==> src/rtl/button_reader.sv <==
// rtl/button_reader.sv - debounced pushbutton reader with press/release/long-press events
//
// Ports:
//   clk           system clock
//   rst           synchronous active-high reset
//   btn_in        raw asynchronous button pin
//   btn_level     debounced level, 1 = pressed
//   press_pulse   one-cycle pulse on an accepted press
//   release_pulse one-cycle pulse on an accepted release
//   long_pulse    one-cycle pulse when a hold reaches LONG_PRESS_CYCLES (once per press)
//   press_count   wrapping count of accepted presses
module button_reader #(
  parameter int DEBOUNCE_CYCLES   = 16,
  parameter int LONG_PRESS_CYCLES = 1000,
  parameter bit ACTIVE_LOW        = 1'b1,
  parameter int CNT_W             = 8
) (
  input  logic             clk,
  input  logic             rst,
  input  logic             btn_in,
  output logic             btn_level,
  output logic             press_pulse,
  output logic             release_pulse,
  output logic             long_pulse,
  output logic [CNT_W-1:0] press_count
);

  localparam int DB_W   = $clog2(DEBOUNCE_CYCLES) + 1;
  localparam int HOLD_W = $clog2(LONG_PRESS_CYCLES) + 1;
  localparam logic [DB_W-1:0]   DB_LAST   = DB_W'(DEBOUNCE_CYCLES - 1);
  localparam logic [HOLD_W-1:0] HOLD_LAST = HOLD_W'(LONG_PRESS_CYCLES - 1);

  typedef enum logic [1:0] {
    IDLE,
    PRESS_WAIT,
    HELD,
    RELEASE_WAIT
  } state_t;

  logic              s1_q, s2_q;
  logic              p;
  state_t            state_q, state_d;
  logic [DB_W-1:0]   db_cnt_q, db_cnt_d;
  logic [HOLD_W-1:0] hold_q, hold_d;
  logic              long_done_q, long_done_d;
  logic              level_q, level_d;
  logic              press_q, press_d;
  logic              rel_q, rel_d;
  logic              long_q, long_d;
  logic [CNT_W-1:0]  count_q, count_d;

  // Synchronizer flops reset to the released pin value so a button held
  // through reset is seen as a fresh press afterwards.
  always_ff @(posedge clk) begin
    if (rst) begin
      s1_q <= ACTIVE_LOW;
      s2_q <= ACTIVE_LOW;
    end else begin
      s1_q <= btn_in;
      s2_q <= s1_q;
    end
  end

  // Normalized level: 1 = pressed regardless of pin polarity.
  assign p = s2_q ^ ACTIVE_LOW;

  always_comb begin
    state_d     = state_q;
    db_cnt_d    = db_cnt_q;
    hold_d      = hold_q;
    long_done_d = long_done_q;
    level_d     = level_q;
    press_d     = 1'b0;
    rel_d       = 1'b0;
    long_d      = 1'b0;
    count_d     = count_q;

    // Hold timer runs in both HELD and RELEASE_WAIT so release bounce does
    // not disturb long-press detection; it saturates at HOLD_LAST.
    if (state_q == HELD || state_q == RELEASE_WAIT) begin
      if (hold_q < HOLD_LAST) begin
        hold_d = hold_q + 1'b1;
      end else if (!long_done_q) begin
        long_d      = 1'b1;
        long_done_d = 1'b1;
      end
    end

    case (state_q)
      IDLE: begin
        if (p) begin
          state_d  = PRESS_WAIT;
          db_cnt_d = '0;
        end
      end
      PRESS_WAIT: begin
        if (!p) begin
          state_d  = IDLE;
          db_cnt_d = '0;
        end else if (db_cnt_q == DB_LAST) begin
          state_d     = HELD;
          level_d     = 1'b1;
          press_d     = 1'b1;
          count_d     = count_q + 1'b1;
          hold_d      = '0;
          long_done_d = 1'b0;
        end else begin
          db_cnt_d = db_cnt_q + 1'b1;
        end
      end
      HELD: begin
        if (!p) begin
          state_d  = RELEASE_WAIT;
          db_cnt_d = '0;
        end
      end
      RELEASE_WAIT: begin
        if (p) begin
          state_d = HELD;
        end else if (db_cnt_q == DB_LAST) begin
          state_d = IDLE;
          level_d = 1'b0;
          rel_d   = 1'b1;
        end else begin
          db_cnt_d = db_cnt_q + 1'b1;
        end
      end
      default: state_d = IDLE;
    endcase
  end

  always_ff @(posedge clk) begin
    if (rst) begin
      state_q     <= IDLE;
      db_cnt_q    <= '0;
      hold_q      <= '0;
      long_done_q <= 1'b0;
      level_q     <= 1'b0;
      press_q     <= 1'b0;
      rel_q       <= 1'b0;
      long_q      <= 1'b0;
      count_q     <= '0;
    end else begin
      state_q     <= state_d;
      db_cnt_q    <= db_cnt_d;
      hold_q      <= hold_d;
      long_done_q <= long_done_d;
      level_q     <= level_d;
      press_q     <= press_d;
      rel_q       <= rel_d;
      long_q      <= long_d;
      count_q     <= count_d;
    end
  end

  assign btn_level     = level_q;
  assign press_pulse   = press_q;
  assign release_pulse = rel_q;
  assign long_pulse    = long_q;
  assign press_count   = count_q;

endmodule
==> config.mk <==
export PLATFORM = ihp-sg13g2
export DESIGN_NAME = button_reader
export DESIGN_NICKNAME = d
export VERILOG_FILES = /design/src/rtl/button_reader.sv
export SDC_FILE = /design/constraint.sdc
export NUM_CORES = 1
export LEC_CHECK = 0
export ABC_CLOCK_PERIOD_IN_PS = 1700
export BUFFER_PORTS_ARGS = -buffer_cell sg13g2_buf_2
export CAP_MARGIN = 20
export CORE_MARGIN = 25
export CORE_UTILIZATION = 40
export DETAILED_ROUTE_END_ITERATION = 10
export PLACE_DENSITY_LB_ADDON = 0.08
export SLEW_MARGIN = 20
export SYNTH_ARGS = -nofsm -noshare
export SYNTH_HDL_FRONTEND = slang
export SYNTH_SLANG_ARGS = --single-unit
==> constraint.sdc <==
create_clock -name clk -period 1.7 [get_ports clk]
set_clock_uncertainty 0.2 [all_clocks]
set_input_delay 0.085 -clock clk [delete_from_list [all_inputs] [get_ports clk]]
set_output_delay 0.085 -clock clk [all_outputs]
set_load 0.02 [all_outputs]
==> summary.md, run 1 <==
| Metric | Value |
|---|---|
| Dominant combinational cell family by area after synthesis | simple AND/OR/NAND/NOR gates |
| Power density of the placed cells | around 390 nW/um2 |
| Distinct cells, synth | 26 |
| Multiplexer area fraction after synthesis | between 3 and 4% |
| Share of cells above drive strength 1 | ~9% |
| First-pass GRT wire length | approximately 8600 um |
| Result of the run | complete, no violations |
| Vertical die dimension | 140 um |
| Die area | slightly below 20000 um2 |
| Worst-path fanout max | 8 |
| CTS clock-pin slew for the worst setup and hold paths | ~40 ps |
| CTS sink cnt | 33 |
| Number of ports placed on the die boundary | 15 |
| Area fraction of the dominant cell type after synthesis | around half |
| Antenna-violating nets left | 0 |
| H-tree depth | 3 |
| Fraction of the yosys area taken by sequential cells | about 50% |
| Fraction of synthesized cell area in xor and xnor cells | less than 1% |
| Flop2flop setup slack | 230 ps |
| Max_cap viols | 0 |
| Cell type with the highest aggregate area in the netlist | sg13g2_dfrbpq_1 |
| Worst R2R Start | db_cnt_q[0] |
| Sum of negative setup slack | 0 ps |
| # diodes | 0 |
| Clock latency on the worst-skew pair | 220 ps |
| Via count of the first global-routing pass | approximately 1500 |
| Final number of max-transition violations | 0 |
| Final cell count without fillers | between 200 and 300 |
| Clk root buf | sg13g2_buf_4 |
| Post-synthesis average cell area | roughly 16 um2 |
| Remaining routing DRC violations | 0 |
| Highest-count cells in the layout ignoring fill and taps | 33 x sg13g2_dfrbpq_1, 33 x sg13g2_tiehi, 24 x sg13g2_a21oi_1, 16 x sg13g2_inv_1, 16 x sg13g2_nor3_1 |
| Final-stage net count | 265 |
| Initial core utilization | 41.8% |
| Aggregate global routing overflow | 0 |
| Total area of multi-input combinational cells | 1420 um2 |
| Worst Hold Launch | long_done_q |
| Final routed wirelength across all metal layers | between 5000 and 6000 um |
| Class of the tightest hold or removal check | reg -> reg |
| Number of fillers in the final layout | approximately 490 |
| Sum of internal, switching and leakage power | roughly 1500 uW |
| Number of standard cells after synthesis | 200 |
| Number of vias after detailed routing | ~1500 |
| Synthesized-area fraction occupied by ao, oa, aoi and oai cells | 11.0% |
| Worst ir drop on vdd | approximately 2.1 mV |
| Crit path launch type | flop |
| Area delta synth->final | 16.2% |
| Simple-gate share of the synthesized area | ~28% |
| Crit. End Element | flop |
| Pins over their fanout limit | 0 |
| Detailed-route wire length per cell | about 19 um |
| Detailed router's first-iteration violation count | around 100 |
| Horizontal extent of the die | 140 um |
| End point of the worst hold path | long_pulse |
| Finish-stage setup viols | 0 |
| Post-CTS setup repair buffer count | 0 |
| Average via count per standard cell | between 5 and 6 |
| Initial antenna violation count | 0 |
| Worst-Margin Slew | 327 ps |
| Static power due to leakage | around 0.26 uW |
| Crit Path Class | reg -> reg |
| Worst slew margin relative to its limit | 87.0% |
| Data arrival time at the worst-slack endpoint | between 1000 and 1500 ps |
| Achievable frequency | slightly below 700 MHz |
| Min-Delay Path Depth | 1 |
| Critical path origin | db_cnt_q[0] |
| Largest cells by area after synthesis | sg13g2_dfrbpq_1 50%, sg13g2_a21oi_1 6.7%, sg13g2_nor3_1 4.5% |
| Largest net degree at the start of global routing | 9 |
| RSZ-0062 raised after global routing | false |
| Yosys warning count | 1 |
| Synthesized cell area | ~3200 um2 |
| Final hold violation count | 0 |
| HPWL after detailed placement | between 3000 and 4000 um |
| Number of port buffers | 14 |
| Detailed Routing Iterations Pass 1 | 4 |
| Number of rows created at floorplan | 23 |
| Overall fraction of global-route tracks in use | 3.98% |
| Number of synthesized register bits | 33 |
| Dpl cells | 249 |
| CP Data Required Time | roughly 1600 ps |
| Final RePlAce weighted congestion | around 0.5 |
| Maximum clock insertion buffer count | 2 |
| Worst r2r dst | hold_q[9] |
| FF-to-FF path depth | 5 |
| TritonCTS clock tree | done |
| Sequential standard cell area | about 1600 um2 |
| Core region area | ~7800 um2 |
| Min Tclk post-route | about 1500 ps |
| CTS Buf Count | 9 |
| Total number of tap cells | 0 |
| Final period util | between 80% and 90% |
==> cells in the mapped netlist (all sizes together) <==
cell type,instances
xnor2,1
nor4,7
buf,13
mux2,7
or3,6
dfrbpq,33
inv,9
a21o,1
or2,2
nor2,12
nand2b,5
nand3b,2
a21oi,24
tiehi,1
o21ai,14
nor2b,5
or4,1
nand4,5
nor3,16
nand3,5
nand2,15
and3,9
and2,7
==> logic make-up (layout without fill, tap and decap cells) <==
kind of cell,count (synthesis),after routing
multiplexers,7,7
XOR/XNOR,1,1
buffers and inverters,22,57
AO/OA/AOI/OAI,39,39
other,1,33
flip-flops,33,33
AND/OR/NAND/NOR,97,97
==> worst max path at each step <==
stage                      to  slack, ps  cells after the start
3_5_place_dp        hold_q[9]        250                      5
4_1_cts             hold_q[9]        240                      5
6_report            hold_q[9]        230                      5
2_1_floorplan  press_count[7]        420                      7
3_3_place_gp   press_count[7]        250                      5
5_1_grt             hold_q[8]        110                      5
==> area by class of cell <==
| class | instances | share of cell area (%) |
|---|---|---|
| tie | 33 | 6.35 |
| clock inverter | 7 | 1.01 |
| sequential | 33 | 42.9 |
| inverter | 9 | 1.30 |
| clock buffer | 9 | 3.46 |
| timing repair buffer | 32 | 7.36 |
| multi-input combinational | 144 | 37.6 |
==> sequential cells by signal (all words and copies together) (netlist names) <==
register       flops
release_pulse      1
db_cnt_q           5
long_done_q        1
state_q            2
s1_q               1
btn_level          1
press_pulse        1
press_count        8
s2_q               1
hold_q            11
long_pulse         1
==> power breakdown <==
part | switching, uW | total (uW) | internal, uW
logic | 24.6 | 36.1 | 11.5
registers | 1.37 | 1050 | 1050
clock network | 194 | 400 | 206
==> per-layer routing <==
metal	GRT usage [%]	up-vias	wire, um
Metal5	0	-	29
Metal4	0	2	66
Metal3	6.85	28	2530
Metal2	9.34	653	2550
Metal1	-	822	-
==> through the flow <==
step	util (%)	setup WS, ps	hold WS (ps)	area (um2)
after floorplan	-	425	-9.83	3480
after global placement	46.0	249	53.2	3570
after detailed placement	46.0	250	51.7	3570
after CTS	48.6	235	70.1	3770
after global routing	48.6	108	89.7	3770
final	48.6	234	66.8	3770
==> critical path: stages (launching register included) <==
cell	delay [ps]
sg13g2_dfrbpq_1	230
sg13g2_nand4_1	200
sg13g2_or4_1	290
sg13g2_buf_1	190
sg13g2_and3_1	140
sg13g2_a21o_1	110
==> repair_timing <==
action                    in CTS  in global routing
resized for setup              0                  0
hold buffers                   2                  0
hold endpoints to repair       5                  0
No activity file was read; power rests on OpenSTA's default activity.
==> inputs of run 2 (changes only) <==
--- a/config.mk
+++ b/config.mk
@@ -8,6 +8,8 @@
 export ABC_CLOCK_PERIOD_IN_PS = 1700
 export BUFFER_PORTS_ARGS = -buffer_cell sg13g2_buf_2
 export CAP_MARGIN = 20
+export CELL_PAD_IN_SITES_DETAIL_PLACEMENT = 0
+export CELL_PAD_IN_SITES_GLOBAL_PLACEMENT = 2
 export CORE_MARGIN = 25
 export CORE_UTILIZATION = 40
 export DETAILED_ROUTE_END_ITERATION = 10
==> summary.md, run 2 (synthesis results as in run 1) <==
| Metric | Value |
|---|---|
| TritonCTS clock tree | done |
| Worst slew margin relative to its limit | 89.0% (+2.1 points) |
| Detailed router's first-iteration violation count | 65 (-37%) |
| Metal3 Routed Length | 2620 um (+3.9%) |
| Detailed Routing Iterations Pass 1 | 4 (unchanged) |
| CP Data Required Time | 1590 ps (-20 ps) |
| Maximum clock insertion buffer count | 2 (unchanged) |
| Class of the tightest hold or removal check | reg -> reg |
| RSZ-0062 raised after global routing | false |
| Initial antenna violation count | 0 (unchanged) |
| Sum of negative setup slack | 0 ps (unchanged) |
| Critical-path top delay cell | sg13g2_or4_1 |
| Final routed wirelength across all metal layers | 5670 um (+9.5%) |
| Clk root buf | sg13g2_buf_4 |
| Final number of max-transition violations | 0 (unchanged) |
| Post-CTS setup repair buffer count | 0 (unchanged) |
| Total number of tap cells | 0 (unchanged) |
| Worst R2R Start | db_cnt_q[0] |
| Place WS | 215 ps (-35.1 ps) |
| Antenna-violating nets left | 0 (unchanged) |
| Post-cts repair resize count | 0 (unchanged) |
| Worst path max stage delay | 310 ps (+20 ps) |
| Flop2flop setup slack | 190 ps (-50 ps) |
| Final WS setup | 188 ps (-45.5 ps) |
| Overall fraction of global-route tracks in use | 4.29% (+0.31 points) |
| Largest net degree at the start of global routing | 9 (unchanged) |
| Worst r2r dst | press_count[7] |
| Max reg flops | 11 (unchanged) |
| Initial core utilization | 41.8% (unchanged) |
| Length of routed Metal4 wiring | 97 um (+47%) |
| Final cell count without fillers | 270 (+1.1%) |
| Crit path launch type | flop |
| Average via count per standard cell | 5.68 (+0.73%) |
| Result of the run | complete, no violations |
| Power density of the placed cells | 392 nW/um2 (-0.33%) |
| Final hold violation count | 0 (unchanged) |
| Pins over their fanout limit | 0 (unchanged) |
| Aggregate global routing overflow | 0 (unchanged) |
| Worst setup path endpoint | press_count[7] |
| CTS Buf Count | 9 (unchanged) |
| Area delta synth->final | 17.0% |
| Total non-filler cell area in the finished layout | 3800 um2 (+0.77%) |
| Final-stage net count | 268 (+1.1%) |
| Sum of internal, switching and leakage power | 1490 uW (+0.43%) |
| Critical path origin | db_cnt_q[0] |
| Detailed-route wire length per cell | 21.0 um (+8.3%) |
| Highest-count cells in the layout ignoring fill and taps | 33 x sg13g2_dfrbpq_1, 33 x sg13g2_tiehi, 24 x sg13g2_a21oi_1, 18 x sg13g2_buf_1 |
| Number of vias after detailed routing | 1533 (+1.9%) |
| Worst-path fanout max | 8 (unchanged) |
| Number of port buffers | 14 (unchanged) |
| Data arrival time at the worst-slack endpoint | 1410 ps (+30 ps) |
| Via count of the first global-routing pass | 1595 (+4.5%) |
| Share of cells above drive strength 1 | 8.52% (-0.47 points) |
| Min Tclk post-route | 1510 ps (+45.5 ps) |
| # diodes | 0 (unchanged) |
| Die area | 19600 um2 (unchanged) |
| Remaining routing DRC violations | 0 (unchanged) |
| CTS clock-pin slew for the worst setup and hold paths | 40 ps (about the same) |
| Static power due to leakage | 0.258 uW (-0.40%) |
| Worst-Margin Slew | 275 ps (-52.3 ps) |
| Number of ports placed on the die boundary | 15 (unchanged) |
| Horizontal extent of the die | 140 um (unchanged) |
| Finish-stage setup viols | 0 (unchanged) |
| Post-CTS Hold Buffers | 3 (+1) |
| First-pass GRT wire length | 9460 um (+11%) |
| Achievable frequency | 661 MHz (-3.0%) |
| Number of rows created at floorplan | 23 (unchanged) |
| Area post-placement | 3580 um2 (+0.36%) |
| Dpl cells | 251 (+0.80%) |
| Critical path, cell by cell | nand4_1, or4_1, buf_1, or3_1, a21oi_1 |
| HPWL after detailed placement | 4200 um (+11%) |
| FF-to-FF path depth | 5 (unchanged) |
| Crit. End Element | flop |
| Crit Path Class | reg -> reg |
| CTS sink cnt | 33 (unchanged) |
| Worst ir drop on vdd | 2.48 mV (+17%) |
| Final RePlAce weighted congestion | 0.491 (-0.30%) |
| Largest Register | hold_q |
| Final period util | 88.9% (+2.7 points) |
| Core region area | 7760 um2 (unchanged) |
| Max_cap viols | 0 (unchanged) |
| Clock latency on the worst-skew pair | 230 ps (about the same) |
| Vertical die dimension | 140 um (unchanged) |
| H-tree depth | 3 (unchanged) |
| Routed Metal2 length | 2950 um (+15%) |
run 2: changes by cell type in the layout (fill, tap and decap cells not counted), sizes merged:
cell / before / now
dlygate4sd3: 2 / 3
buf: 39 / 41
run 2: worst max-delay path: cells and delay by family, from the launching register on:
kind | cells | cell delay, ps
DFF | 1 | 230
AOI/OAI and AO/OA | 1 | 80
and+or+nand+nor | 3 | 700
buffers and inverters | 1 | 170
run 2: per-stage QoR:
stage / hold WS [ps] / utilization, %
floorplan: -9.83 / -
CTS: 63.1 / 48.9
finish: 58.1 / 48.9
global placement: 52.6 / 46.1
global route: 71.8 / 48.9
detailed placement: 52.2 / 46.1
run 2: final cells by class:
cell class	count	area (um2)
clock buffers	9	131
clock inverters	7	38.1
fillers	475	3960
inverters	9	49.0
multi-input cells	144	1420
flip-flops and latches	33	1620
tie cells	33	240
repair buffers	35	307
run 2: layer usage:
layer	GRT usage, %	up-vias	share of wire [%]
Metal4	0.118	0	1.7
Metal1	-	829	-
Metal5	0	-	0
Metal3	7.19	16	46
Metal2	10.2	688	52
run 2: worst min path at each step:
stage	start	endpoint	slack (ps)	depth (start not counted)
floorplan	btn_in	s1_q	-10	1
global placement	btn_in	s1_q	50	2
detailed placement	long_done_q	long_pulse	50	1
CTS	long_done_q	long_pulse	60	1
global route	long_done_q	long_pulse	70	1
finish	long_done_q	long_pulse	60	1
run 2: power breakdown:
group	internal [uW]	total, uW	switching, uW
Clock	206	406	199
Sequential	1050	1050	1.57
Combinational	12.4	37.4	24.9
